--- config.mk ---
export PLATFORM = ihp-sg13g2
export DESIGN_NAME = kbd_text_writer
export DESIGN_NICKNAME = d
export VERILOG_FILES = /design/src/rtl/kbd_text_writer.sv
export SDC_FILE = /design/constraint.sdc
export NUM_CORES = 1
export LEC_CHECK = 0
export BUFFER_PORTS_ARGS = -buffer_cell sg13g2_buf_2
export CORE_MARGIN = 20
export CORE_UTILIZATION = 55
export CTS_CLUSTER_DIAMETER = 200
export DETAILED_ROUTE_END_ITERATION = 16
export PLACE_DENSITY = 0.75
export SLEW_MARGIN = 20
export SYNTH_ARGS = -nofsm -noshare
export SYNTH_HDL_FRONTEND = slang
export SYNTH_SLANG_ARGS = --single-unit
--- constraint.sdc ---
create_clock -name clk -period 2.03 [get_ports clk]
set_clock_uncertainty 0.05 [all_clocks]
set_input_delay 0.1015 -clock clk [delete_from_list [all_inputs] [get_ports clk]]
set_output_delay 0.1015 -clock clk [all_outputs]
set_load 0.01 [all_outputs]
--- src/rtl/kbd_text_writer.sv ---
// Scan-code set 2 decoder driving single-cycle writes into the vga text buffer.
// Define KBD_CLEAR_EN to sweep the whole buffer with blanks after reset release.
module kbd_text_writer #(
   parameter int unsigned COLS = 80,
   parameter int unsigned ROWS = 30,
   parameter logic        ATTR = 1'b0
) (
   input  logic       clk,
   input  logic       rst_n,
   input  logic [7:0] kd,
   input  logic       kv,
   output logic       we,
   output logic [6:0] wx,
   output logic [4:0] wy,
   output logic [8:0] wd
);

   localparam logic [6:0] XMAX = 7'(COLS - 1);
   localparam logic [4:0] YMAX = 5'(ROWS - 1);

   typedef enum logic [2:0] {
      IDLE,
      BRK,
      EXT,
      EXT_BRK
`ifdef KBD_CLEAR_EN
      , CLEAR
`endif
   } state_t;

   state_t     state;
   logic [6:0] x;
   logic [4:0] y;
   logic       shift;

   logic [6:0] x_inc;
   logic [4:0] y_inc;
   logic       x_last;
   logic [7:0] ch;
   logic       letter;
   logic       printable;

   always_comb begin
      x_last = (x == XMAX);
      x_inc  = x_last ? '0 : x + 7'd1;
      y_inc  = (y == YMAX) ? '0 : y + 5'd1;
   end

   // Letters decoded first so Shift only affects them; digits and space ignore it.
   always_comb begin
      ch = 8'h00;
      case (kd)
         8'h1C: ch = "a";
         8'h32: ch = "b";
         8'h21: ch = "c";
         8'h23: ch = "d";
         8'h24: ch = "e";
         8'h2B: ch = "f";
         8'h34: ch = "g";
         8'h33: ch = "h";
         8'h43: ch = "i";
         8'h3B: ch = "j";
         8'h42: ch = "k";
         8'h4B: ch = "l";
         8'h3A: ch = "m";
         8'h31: ch = "n";
         8'h44: ch = "o";
         8'h4D: ch = "p";
         8'h15: ch = "q";
         8'h2D: ch = "r";
         8'h1B: ch = "s";
         8'h2C: ch = "t";
         8'h3C: ch = "u";
         8'h2A: ch = "v";
         8'h1D: ch = "w";
         8'h22: ch = "x";
         8'h35: ch = "y";
         8'h1A: ch = "z";
         default: ch = 8'h00;
      endcase
      letter = (ch != 8'h00);
      if (letter && shift) ch = ch - 8'h20;
      case (kd)
         8'h16: ch = "1";
         8'h1E: ch = "2";
         8'h26: ch = "3";
         8'h25: ch = "4";
         8'h2E: ch = "5";
         8'h36: ch = "6";
         8'h3D: ch = "7";
         8'h3E: ch = "8";
         8'h46: ch = "9";
         8'h45: ch = "0";
         8'h29: ch = 8'h20;
         default: ;
      endcase
      printable = (ch != 8'h00);
   end

   always_ff @(posedge clk or negedge rst_n) begin
      if (!rst_n) begin
`ifdef KBD_CLEAR_EN
         state <= CLEAR;
`else
         state <= IDLE;
`endif
         x     <= '0;
         y     <= '0;
         shift <= 1'b0;
         we    <= 1'b0;
         wx    <= '0;
         wy    <= '0;
         wd    <= '0;
      end else begin
         we <= 1'b0;
         case (state)
`ifdef KBD_CLEAR_EN
            // Sweep reuses the cursor; wrapping past the last cell leaves it at (0,0).
            CLEAR: begin
               we <= 1'b1;
               wx <= x;
               wy <= y;
               wd <= {ATTR, 8'h20};
               x  <= x_inc;
               if (x_last) y <= y_inc;
               if (x_last && y == YMAX) state <= IDLE;
            end
`endif
            IDLE: if (kv) begin
               if (kd == 8'hF0) begin
                  state <= BRK;
               end else if (kd == 8'hE0) begin
                  state <= EXT;
               end else if (kd == 8'h12 || kd == 8'h59) begin
                  shift <= 1'b1;
               end else if (kd == 8'h5A) begin
                  x <= '0;
                  y <= y_inc;
               end else if (kd == 8'h66) begin
                  if (x != '0) begin
                     x  <= x - 7'd1;
                     we <= 1'b1;
                     wx <= x - 7'd1;
                     wy <= y;
                     wd <= {ATTR, 8'h20};
                  end else if (y != '0) begin
                     x  <= XMAX;
                     y  <= y - 5'd1;
                     we <= 1'b1;
                     wx <= XMAX;
                     wy <= y - 5'd1;
                     wd <= {ATTR, 8'h20};
                  end
               end else if (printable) begin
                  we <= 1'b1;
                  wx <= x;
                  wy <= y;
                  wd <= {ATTR, ch};
                  x  <= x_inc;
                  if (x_last) y <= y_inc;
               end
            end
            BRK: if (kv) begin
               state <= IDLE;
               if (kd == 8'h12 || kd == 8'h59) shift <= 1'b0;
            end
            EXT: if (kv) begin
               if (kd == 8'hF0) begin
                  state <= EXT_BRK;
               end else begin
                  state <= IDLE;
                  case (kd)
                     8'h75: if (y != '0)   y <= y - 5'd1;
                     8'h72: if (y != YMAX) y <= y + 5'd1;
                     8'h6B: if (x != '0)   x <= x - 7'd1;
                     8'h74: if (x != XMAX) x <= x + 7'd1;
                     default: ;
                  endcase
               end
            end
            EXT_BRK: if (kv) state <= IDLE;
            default: state <= IDLE;
         endcase
      end
   end

endmodule

==> load_flow_metrics.sql, run 1 <==
INSERT INTO impl_metrics (metric_group, metric, value, unit) VALUES
('timing', 'setup_viol', '0', ''),
('power', 'p_leak', '301', 'nW'),
('floorplan', 'floorplan.tapcells', '0', ''),
('logic_synthesis', 'ys_types', '39', ''),
('detailed_routing', 'wl_per_cell', '23.7', 'µm'),
('worst_setup_path', 'critical_path.most_common_cell', 'sg13g2_nor4_2', ''),
('final_layout', 'diodes', '0', ''),
('logic_synthesis', 'synth.top_cells.by_count', 'sg13g2_o21ai_1, sg13g2_nand2_1, sg13g2_nor2_1', ''),
('placement', 'finalWeightedCongestion', '0.491', ''),
('placement', 'dpl-instance-area', '6300', 'µm²'),
('clock_tree', 'count_of_hold_fix_buffers_inserted_at_cts', '0', ''),
('detailed_routing', 'total_vias_in_the_final_route', '3567', ''),
('worst_setup_path', 'worstPathMaxFanout', '7', ''),
('final_layout', 'finish.instance_area', '6460', 'µm²'),
('floorplan', 'fp.dieArea', '21400', 'µm²'),
('worst_setup_path', 'timing.critical_path.slowest_cell_delay', '0.27', 'ns'),
('worst_setup_path', 'worstSetupStartpoint', 'x[2]', ''),
('worst_setup_path', 'r2r_slack', '0.27', 'ns'),
('final_layout', 'syn2layout_area_growth', '3.79', '%'),
('worst_setup_path', 'worst_path_dominant_cell_family', 'simple AND/OR/NAND/NOR gates', ''),
('detailed_routing', 'antenna_left', '0', ''),
('clock_tree', 'postCtsSetupRepairBufs', '0', ''),
('timing', 'fanout_violations', '0', ''),
('logic_synthesis', 'synthDominantCellAreaShare', '27.5', '%'),
('worst_setup_path', 'worst_r2r_start', 'x[2]', ''),
('final_layout', 'register_area', '1710', 'µm²'),
('timing', 'period_share', '86.5', '%'),
('placement', 'portBuffers', '30', ''),
('logic_synthesis', 'yosys-top-cells-area', 'sg13g2_dfrbpq_1, sg13g2_o21ai_1, sg13g2_nand2_1, sg13g2_mux2_1, sg13g2_nor2_1', ''),
('worst_setup_path', 'critical-path-slowest-cell', 'sg13g2_nand2_1', ''),
('clock_tree', 'clkTransAtPathRegs', '0.04', 'ns'),
('logic_synthesis', 'synthFlopType', 'sg13g2_dfrbpq_1', ''),
('detailed_routing', 'detail_route.first_pass.iterations', '5', ''),
('power', 'irDropWorstVdd', '3630', 'µV'),
('logic_synthesis', 'post-synth-top-count-cell', 'sg13g2_o21ai_1', ''),
('placement', 'place_hpwl', '9.84', 'mm'),
('timing', 'max-slew-margin-rel', '85.0', '%'),
('status', 'status', 'finished, final reports clean', ''),
('logic_synthesis', 'synth_seq_cells', '35', ''),
('worst_setup_path', 'register_to_register_path_depth', '8', ''),
('detailed_routing', 'vias_per_cell', '6.86', ''),
('logic_synthesis', 'synth_cells', '467', ''),
('timing', 'fmax', '570', 'MHz'),
('logic_synthesis', 'ys_seq_area_share', '27.5', '%'),
('worst_setup_path', 'worst-setup-path-type', 'flip-flop to flip-flop', ''),
('floorplan', 'placeableCoreArea', '10800', 'µm²'),
('timing', 'timing.setup.tns', '0', 'ns'),
('detailed_routing', 'drcViolationCount', '0', ''),
('logic_synthesis', 'synth.yosys.warnings', '1', ''),
('clock_tree', 'worst_skew_pair.late_latency', '0.22', 'ns'),
('logic_synthesis', 'post_synth.cell_area_avg', '13.3', 'µm²'),
('global_route', 'first_global_vias', '3440', ''),
('worst_setup_path', 'worstPathCellList', 'nor4_2, nand2_1, nor2_2, nor4_2, nor3_2, o21ai_1, mux2_1, nand4_1', ''),
('timing', 'report.final.slew_viol_count', '0', ''),
('detailed_routing', 'number_of_violations_reported_at_the_end_of_detailed_routing_iteration_0', '288', ''),
('clock_tree', 'clock_tree_from_tritoncts', 'done', ''),
('final_layout', 'end_of_flow_core_utilization', '59.7', '%'),
('timing', 'hold_slack', '0.0558', 'ns'),
('worst_setup_path', 'critical_path.n_buffers_inverters', '0', ''),
('floorplan', 'row_count', '27', ''),
('timing', 'worstMarginPinSlew', '0.377', 'ns'),
('clock_tree', 'clockRootBuffer', 'sg13g2_buf_4', ''),
('floorplan', 'ioPinCount', '33', ''),
('final_layout', 'multi_input_area', '3800', 'µm²'),
('floorplan', 'initial_utilization', '57.5', '%'),
('global_route', 'grt_util_all_layers', '7.76', '%'),
('detailed_routing', 'totalWireLength', '12.3', 'mm'),
('global_route', 'grt_overflow', '0', ''),
('worst_setup_path', 'crit_path_start_kind', 'flip-flop', ''),
('clock_tree', 'htree_levels', '3', ''),
('worst_setup_path', 'end_kind', 'flip-flop', '');
[cell families (layout without fill, tap and decap cells)]
group | count (synthesis) | count (layout) | share of synthesized area, %
AND/OR/NAND/NOR | 226 | 226 | 35.0
multiplexers | 16 | 16 | 4.66
flip-flops | 35 | 35 | 27.5
AO/OA/AOI/OAI | 112 | 112 | 17.8
buffers and inverters | 62 | 114 | 11.3
other | 1 | 2 | 0.117
XOR/XNOR | 15 | 15 | 3.50
[cell type report]
type / count / share of cell area (%)
Clock buffer: 9 / 2.02
Clock inverter: 5 / 0.421
Inverter: 15 / 1.29
Multi-Input combinational cell: 369 / 58.8
Sequential cell: 35 / 26.5
Tie cell: 2 / 0.225
Timing Repair Buffer: 85 / 10.7
[where the power goes]
part / switching [W] / total [W] / internal (W)
clock: 0.000165 / 0.000335 / 0.000170
sequential: 0.0000648 / 0.00117 / 0.00110
combinational: 0.000315 / 0.000543 / 0.000227
total: 0.000546 / 0.00205 / 0.00150
[layout by cell type, fill, tap and decap left out, types with 16 or more instances in the layout]
master           instances
sg13g2_nand2b_1         21
sg13g2_a21oi_1          28
sg13g2_buf_2            32
sg13g2_mux2_1           16
sg13g2_nor2_1           39
sg13g2_buf_1            52
sg13g2_inv_1            19
sg13g2_o21ai_1          55
sg13g2_dfrbpq_1         35
sg13g2_nor3_1           17
sg13g2_nand3_1          23
sg13g2_nand2_1          45
[how the worst max path moves through the flow]
stage | end | slack, ns | cells past startpoint
6_report | y[1] | 0.27 | 8
5_1_grt | y[3] | 0.18 | 9
4_1_cts | y[1] | 0.32 | 8
3_5_place_dp | wd[0] | 0.20 | 11
3_3_place_gp | y[3] | 0.23 | 11
2_1_floorplan | y[1] | 0.59 | 12
[stage by stage]
stage	cells	setup WS (ns)
2_1_floorplan	468	0.587
3_3_place_gp	506	0.225
3_5_place_dp	506	0.197
4_1_cts	520	0.316
5_1_grt	520	0.181
6_report	520	0.274
[layer usage]
metal   global-route usage [%]  routed length [µm]  up-vias
Metal4                  0.0647                 578        0
Metal1                       -                   -     1773
Metal2                    19.2                6120     1667
Metal3                    12.6                5620      127
Metal5                       0                   0        -
[flip-flops by register name, indices dropped and copies added, names as in the netlist]
signal	cells
shift	1
state	2
wd	7
we	1
wx	7
wy	5
x	7
y	5
Note: power is estimated with default switching activity, not from simulation.
==> inputs of run 2 (changes only) <==
- CTS_BUF_LIST: unset -> sg13g2_buf_8
==> run 2 against run 1 <==
Sequential share of layout area decreased by 0.33 points. Largest cell class unchanged. Clock power increased by 58%. Maximum frequency increased by 0.67%. Sequential cell count unchanged. Via count increased by 0.59%. Critical endpoint is now y[3]. Register-to-register slack about the same. First-iteration DRC count decreased by 6.3%. Non-clock buffer count unchanged. Combinational power about the same. Final cell count unchanged.
==> load_flow_metrics.sql, run 2 (synthesis results as in run 1) <==
INSERT INTO impl_metrics (metric_group, metric, value, unit) VALUES
('final_layout', 'final_common_cell', 'sg13g2_o21ai_1', ''),
('status', 'status', 'finished, final reports clean', ''),
('detailed_routing', 'wl_per_cell', '23.6', 'µm'),
('timing', 'max-slew-margin-rel', '85.0', '%'),
('clock_tree', 'worst_skew_pair.late_latency', '0.17', 'ns'),
('detailed_routing', 'detail_route.first_pass.iterations', '5', ''),
('global_route', 'grt_overflow', '0', ''),
('timing', 'post-route-min-period', '1.74', 'ns'),
('floorplan', 'placeableCoreArea', '10800', 'µm²'),
('worst_setup_path', 'worstPathCellList', 'nor4_2, nand2_1, nor2_2, nor4_2, nor3_2, o21ai_1, buf_1, o21ai_1, o21ai_1', ''),
('global_route', 'first_global_vias', '3445', ''),
('worst_setup_path', 'stages_on_the_worst_setup_path', '9', ''),
('worst_setup_path', 'critical_path.most_common_cell', 'sg13g2_o21ai_1', ''),
('clock_tree', 'postCtsSetupRepairBufs', '0', ''),
('global_route', 'grt_pass1_wl', '20.0', 'mm'),
('final_layout', 'register_area', '1710', 'µm²'),
('clock_tree', 'clockBufferDepth', '2', ''),
('clock_tree', 'tritoncts_num_sinks', '35', ''),
('clock_tree', 'clkTransAtPathRegs', '0.03', 'ns'),
('final_layout', 'end_of_flow_core_utilization', '60.4', '%'),
('final_layout', 'diodes', '0', ''),
('floorplan', 'row_count', '27', ''),
('placement', 'place_hpwl', '9.84', 'mm'),
('detailed_routing', 'antenna_left', '0', ''),
('job', 'cap_violations', '0', ''),
('timing', 'timing.setup.tns', '0', 'ns'),
('worst_setup_path', 'crit_arrival', '1.74', 'ns'),
('floorplan', 'die_h', '146', 'µm'),
('worst_setup_path', 'critical_path.n_buffers_inverters', '1', ''),
('detailed_routing', 'drcViolationCount', '0', ''),
('floorplan', 'die_w', '146', 'µm'),
('timing', 'period_share', '85.9', '%'),
('worst_setup_path', 'end_kind', 'flip-flop', ''),
('timing', 'rsz_0062_raised_after_global_routing', 'false', ''),
('floorplan', 'ioPinCount', '33', ''),
('final_layout', 'syn2layout_area_growth', '5.10', '%'),
('clock_tree', 'clockRootBuffer', 'sg13g2_buf_8', ''),
('final_layout', 'largestRegisters', 'wd x7, wx x7, x x7', ''),
('worst_setup_path', 'timing.critical_path.slowest_cell_delay', '0.27', 'ns'),
('clock_tree', 'count_of_hold_fix_buffers_inserted_at_cts', '0', ''),
('clock_tree', 'htree_levels', '3', ''),
('timing', 'worstMarginPinSlew', '0.377', 'ns'),
('detailed_routing', 'total_vias_in_the_final_route', '3588', ''),
('global_route', 'antenna_violations_before_repair', '0', ''),
('worst_setup_path', 'worst_path_dominant_cell_family', 'simple AND/OR/NAND/NOR gates', ''),
('timing', 'fanout_violations', '0', ''),
('timing', 'report.final.slew_viol_count', '0', ''),
('detailed_routing', 'vias_per_cell', '6.90', ''),
('timing', 'setup_viol', '0', ''),
('placement', 'portBuffers', '30', ''),
('power', 'irDropWorstVdd', '3470', 'µV'),
('timing', 'hold_slack', '0.106', 'ns'),
('clock_tree', 'cts_repair_resize_count', '0', ''),
('worst_setup_path', 'crit_path_start_kind', 'flip-flop', ''),
('worst_setup_path', 'critPathRequiredTime', '2.03', 'ns'),
('final_layout', 'nNetsFinal', '528', ''),
('floorplan', 'fp.dieArea', '21400', 'µm²'),
('power', 'power_density', '342', 'nW/µm²'),
('global_route', 'grt_start_max_net_pins', '9', ''),
('power', 'p_leak', '299', 'nW'),
('worst_setup_path', 'worst-setup-path-type', 'flip-flop to flip-flop', ''),
('worst_setup_path', 'register_to_register_path_depth', '9', ''),
('worst_setup_path', 'worstPathMaxFanout', '7', ''),
('placement', 'finalWeightedCongestion', '0.491', ''),
('final_layout', 'drive_gt1_share', '12.7', '%'),
('timing', 'hold_viol', '0', ''),
('min_path', 'hold_class', 'input port to async pin', ''),
('floorplan', 'initial_utilization', '57.5', '%'),
('worst_setup_path', 'critical-path-slowest-cell', 'sg13g2_nand2_1', ''),
('final_layout', 'n_fill_cell', '603', ''),
('detailed_routing', 'number_of_violations_reported_at_the_end_of_detailed_routing_iteration_0', '270', ''),
('clock_tree', 'cts_inserted_buffers', '9', ''),
('detailed_routing', 'totalWireLength', '12.3', 'mm'),
('timing', 'fmax', '573', 'MHz'),
('clock_tree', 'clock_tree_from_tritoncts', 'done', ''),
('global_route', 'grt_util_all_layers', '7.80', '%'),
('floorplan', 'floorplan.tapcells', '0', ''),
('final_layout', 'multi_input_area', '3800', 'µm²'),
('final_layout', 'most_frequent_cells_in_the_layout', 'sg13g2_o21ai_1, sg13g2_buf_1, sg13g2_nand2_1', '');
[run 2: final cells by class]
| class | count | share of cell area, % |
|---|---|---|
| Tie cell | 2 | 0.222 |
| Sequential cell | 35 | 26.2 |
| Inverter | 15 | 1.28 |
| Clock buffer | 9 | 3.24 |
| Clock inverter | 5 | 0.416 |
| Timing Repair Buffer | 85 | 10.6 |
| Multi-Input combinational cell | 369 | 58.1 |
[run 2: through the flow]
stage	setup WS (ns)	cell area (µm²)	std cells	total power, W
after floorplan	0.587	6230	468	0.00157
after global placement	0.225	6300	506	0.00170
after detailed placement	0.197	6300	506	0.00172
after CTS	0.315	6540	520	0.00225
after global routing	0.185	6540	520	0.00235
final	0.286	6540	520	0.00224
[run 2: routing by layer]
| metal | wire length, µm | track usage (%) | vias to the layer above |
|---|---|---|---|
| Metal2 | 6030 | 19.0 | 1679 |
| Metal3 | 5630 | 12.9 | 131 |
| Metal5 | 11 | 0 | - |
| Metal1 | - | - | 1775 |
| Metal4 | 581 | 0.0647 | 3 |
[run 2: path summary, 6_finish.rpt]
check	startpoint	endpoint	slack, ns
min in group clk	kv	state[0]	0.12
worst min-delay path	rst_n	wx[1]	0.11
worst min register to register	wx[2]	wx[2]	0.23
worst max register to register	x[2]	y[3]	0.29
worst max-delay path	x[2]	y[3]	0.29
max in group asynchronous	rst_n	shift	1.31
[run 2: power by group]
part	switching, W	internal [W]
clock	0.000196	0.000332
combinational	0.000313	0.000227
sequential	0.0000649	0.00111
total	0.000573	0.00167
==> inputs of run 3 (changes only) <==
- REMOVE_ABC_BUFFERS: unset -> 1
==> run 3 against run 2 <==
Clock power is essentially flat. Final cell count is 0.19% higher. Core utilization down 0.067 points. Register-to-register slack improved by 0.03 ns. Worst setup slack improved by 0.025 ns. Highest routed layer is now Metal4.
==> load_flow_metrics.sql, run 3 (synthesis results as in run 1) <==
INSERT INTO impl_metrics (metric_group, metric, value, unit) VALUES
('status', 'status', 'finished, final reports clean', ''),
('clock_tree', 'clock_tree_from_tritoncts', 'done', ''),
('floorplan', 'ioPinCount', '33', ''),
('detailed_routing', 'number_of_violations_reported_at_the_end_of_detailed_routing_iteration_0', '276', ''),
('detailed_routing', 'totalWireLength', '12.5', 'mm'),
('worst_setup_path', 'critical-path-slowest-cell', 'sg13g2_nand2_1', ''),
('placement', 'portBuffers', '30', ''),
('global_route', 'antenna_violations_before_repair', '0', ''),
('floorplan', 'placeableCoreArea', '10800', 'µm²'),
('power', 'irDropWorstVdd', '10300', 'µV'),
('detailed_routing', 'vias_per_cell', '6.78', ''),
('worst_setup_path', 'worst_setup_path_endpoint', 'y[0]', ''),
('worst_setup_path', 'crit_arrival', '1.72', 'ns'),
('clock_tree', 'htree_levels', '3', ''),
('floorplan', 'die_h', '146', 'µm'),
('floorplan', 'initial_utilization', '57.5', '%'),
('clock_tree', 'clkTransAtPathRegs', '0.03', 'ns'),
('floorplan', 'fp.dieArea', '21400', 'µm²'),
('worst_setup_path', 'worstPathCellList', 'nor4_2, nand2_1, nor2_2, nor4_2, nor3_2, o21ai_1, buf_1, mux2_1', ''),
('global_route', 'grt_util_all_layers', '7.88', '%'),
('timing', 'rsz_0062_raised_after_global_routing', 'false', ''),
('worst_setup_path', 'worst_r2r_start', 'x[0]', ''),
('worst_setup_path', 'crit-reg2reg-capture', 'y[0]', ''),
('final_layout', 'syn2layout_area_growth', '4.98', '%'),
('worst_setup_path', 'crit_path_start_kind', 'flip-flop', ''),
('power', 'power.sequential.fraction', '52.4', '%'),
('detailed_routing', 'detail_route.first_pass.iterations', '5', ''),
('worst_setup_path', 'end_kind', 'flip-flop', ''),
('power', 'sw_power', '0.000569', 'W'),
('clock_tree', 'worst_skew_pair.late_latency', '0.17', 'ns'),
('global_route', 'first_global_vias', '3391', ''),
('final_layout', 'register_area', '1710', 'µm²'),
('global_route', 'grt_pass1_wl', '20.0', 'mm'),
('worst_setup_path', 'timing.critical_path.slowest_cell_delay', '0.26', 'ns'),
('power', 'power_density', '342', 'nW/µm²'),
('worst_setup_path', 'worst_path_dominant_cell_family', 'simple AND/OR/NAND/NOR gates', ''),
('final_layout', 'final_common_cell', 'sg13g2_o21ai_1', ''),
('worst_setup_path', 'r2r_slack', '0.31', 'ns'),
('final_layout', 'nNetsFinal', '529', ''),
('worst_setup_path', 'critical_path.n_buffers_inverters', '1', ''),
('power', 'internal_power', '0.00167', 'W'),
('worst_setup_path', 'worst-setup-path-type', 'flip-flop to flip-flop', ''),
('placement', 'place_hpwl', '10.0', 'mm'),
('detailed_routing', 'drcViolationCount', '0', ''),
('worst_setup_path', 'critical_path.most_common_cell', 'sg13g2_nor4_2', ''),
('clock_tree', 'postCtsSetupRepairBufs', '0', ''),
('worst_setup_path', 'worstSetupStartpoint', 'x[0]', ''),
('timing', 'timing.setup.tns', '0', 'ns'),
('timing', 'report.final.slew_viol_count', '0', ''),
('final_layout', 'most_frequent_cells_in_the_layout', 'sg13g2_o21ai_1, sg13g2_buf_1, sg13g2_nand2_1', ''),
('timing', 'max-slew-margin-rel', '87.6', '%'),
('timing', 'worstMarginPinSlew', '0.312', 'ns'),
('worst_setup_path', 'register_to_register_path_depth', '8', ''),
('timing', 'setup_viol', '0', ''),
('detailed_routing', 'total_vias_in_the_final_route', '3534', ''),
('global_route', 'grt_start_max_net_pins', '9', ''),
('final_layout', 'n_fill_cell', '644', ''),
('power', 'p_leak', '290', 'nW'),
('detailed_routing', 'antenna_left', '0', ''),
('job', 'cap_violations', '0', ''),
('clock_tree', 'clockBufferDepth', '2', ''),
('timing', 'period_share', '84.6', '%'),
('placement', 'dpl-instance-area', '6300', 'µm²'),
('timing', 'fanout_violations', '0', ''),
('final_layout', 'drive_gt1_share', '12.7', '%'),
('worst_setup_path', 'stages_on_the_worst_setup_path', '8', ''),
('timing', 'post-route-min-period', '1.72', 'ns'),
('worst_setup_path', 'critPathRequiredTime', '2.03', 'ns'),
('clock_tree', 'tritoncts_num_sinks', '35', ''),
('power', 'swShare', '25.5', '%'),
('worst_setup_path', 'worstPathMaxFanout', '7', ''),
('clock_tree', 'cts_inserted_buffers', '9', ''),
('power', 'fraction_of_power_consumed_by_combinational_cells', '23.8', '%'),
('final_layout', 'diodes', '0', ''),
('clock_tree', 'count_of_hold_fix_buffers_inserted_at_cts', '0', ''),
('clock_tree', 'clockRootBuffer', 'sg13g2_buf_8', ''),
('floorplan', 'die_w', '146', 'µm'),
('min_path', 'hold_class', 'input port to async pin', ''),
('final_layout', 'largestRegisters', 'wd x7, wx x7, x x7', ''),
('final_layout', 'finish.instance_area', '6540', 'µm²'),
('final_layout', 'multi_input_area', '3800', 'µm²'),
('power', 'share_clk_of_total_power', '23.7', '%'),
('detailed_routing', 'wl_per_cell', '24.0', 'µm'),
('timing', 'hold_viol', '0', ''),
('floorplan', 'row_count', '27', ''),
('global_route', 'grt_overflow', '0', ''),
('clock_tree', 'cts_repair_resize_count', '0', ''),
('placement', 'finalWeightedCongestion', '0.489', ''),
('timing', 'fmax', '582', 'MHz'),
('floorplan', 'floorplan.tapcells', '0', '');
run 3: cell types whose count changed in the layout (fill, tap and decap cells not counted):
| cell | delta |
|---|---|
| sg13g2_buf_8 | -1 |
| sg13g2_buf_1 | +1 |
| sg13g2_buf_2 | +1 |
run 3: stage by stage:
stage	util [%]	hold slack, ns	power [W]	std cells	setup WS, ns
finish	60.4	0.0901	0.00223	521	0.312
global route	60.4	0.0850	0.00234	521	0.215
CTS	60.4	0.0844	0.00225	521	0.332
detailed placement	58.2	0.225	0.00171	507	0.256
global placement	58.2	0.222	0.00169	507	0.286
floorplan	-	0.149	0.00149	421	0.331
run 3: area by class of cell:
type	instances	area share [%]
Multi-Input combinational cell	369	58.1
Sequential cell	35	26.2
Timing Repair Buffer	86	10.5
Clock buffer	9	3.25
Inverter	15	1.28
Clock inverter	5	0.416
Tie cell	2	0.222
run 3: worst min-delay path by stage:
| stage | endpoint | slack (ns) | cells past startpoint |
|---|---|---|---|
| final | x[6] | 0.09 | 1 |
| after global routing | wx[4] | 0.08 | 1 |
| after CTS | wx[4] | 0.08 | 1 |
| after detailed placement | wy[0] | 0.22 | 2 |
| after global placement | wx[1] | 0.22 | 2 |
| after floorplan | shift | 0.15 | 0 |
run 3: per-layer routing:
metal	vias up	routed length (µm)	GRT usage (%)	part of all wire, %
Metal1	1768	-	-	-
Metal2	1616	6520	20.5	52
Metal3	150	5320	12.0	43
Metal4	0	664	0.129	5.3
Metal5	-	0	0	0
run 3: power by group through the flow:
stage          Clock (W)  Sequential (W)  Combinational, W
6_report        0.000530         0.00117          0.000532
2_1_floorplan          0         0.00122          0.000273
4_1_cts         0.000541         0.00117          0.000531
5_1_grt         0.000569         0.00119          0.000586
3_3_place_gp           0         0.00118          0.000517
3_5_place_dp           0         0.00118          0.000530
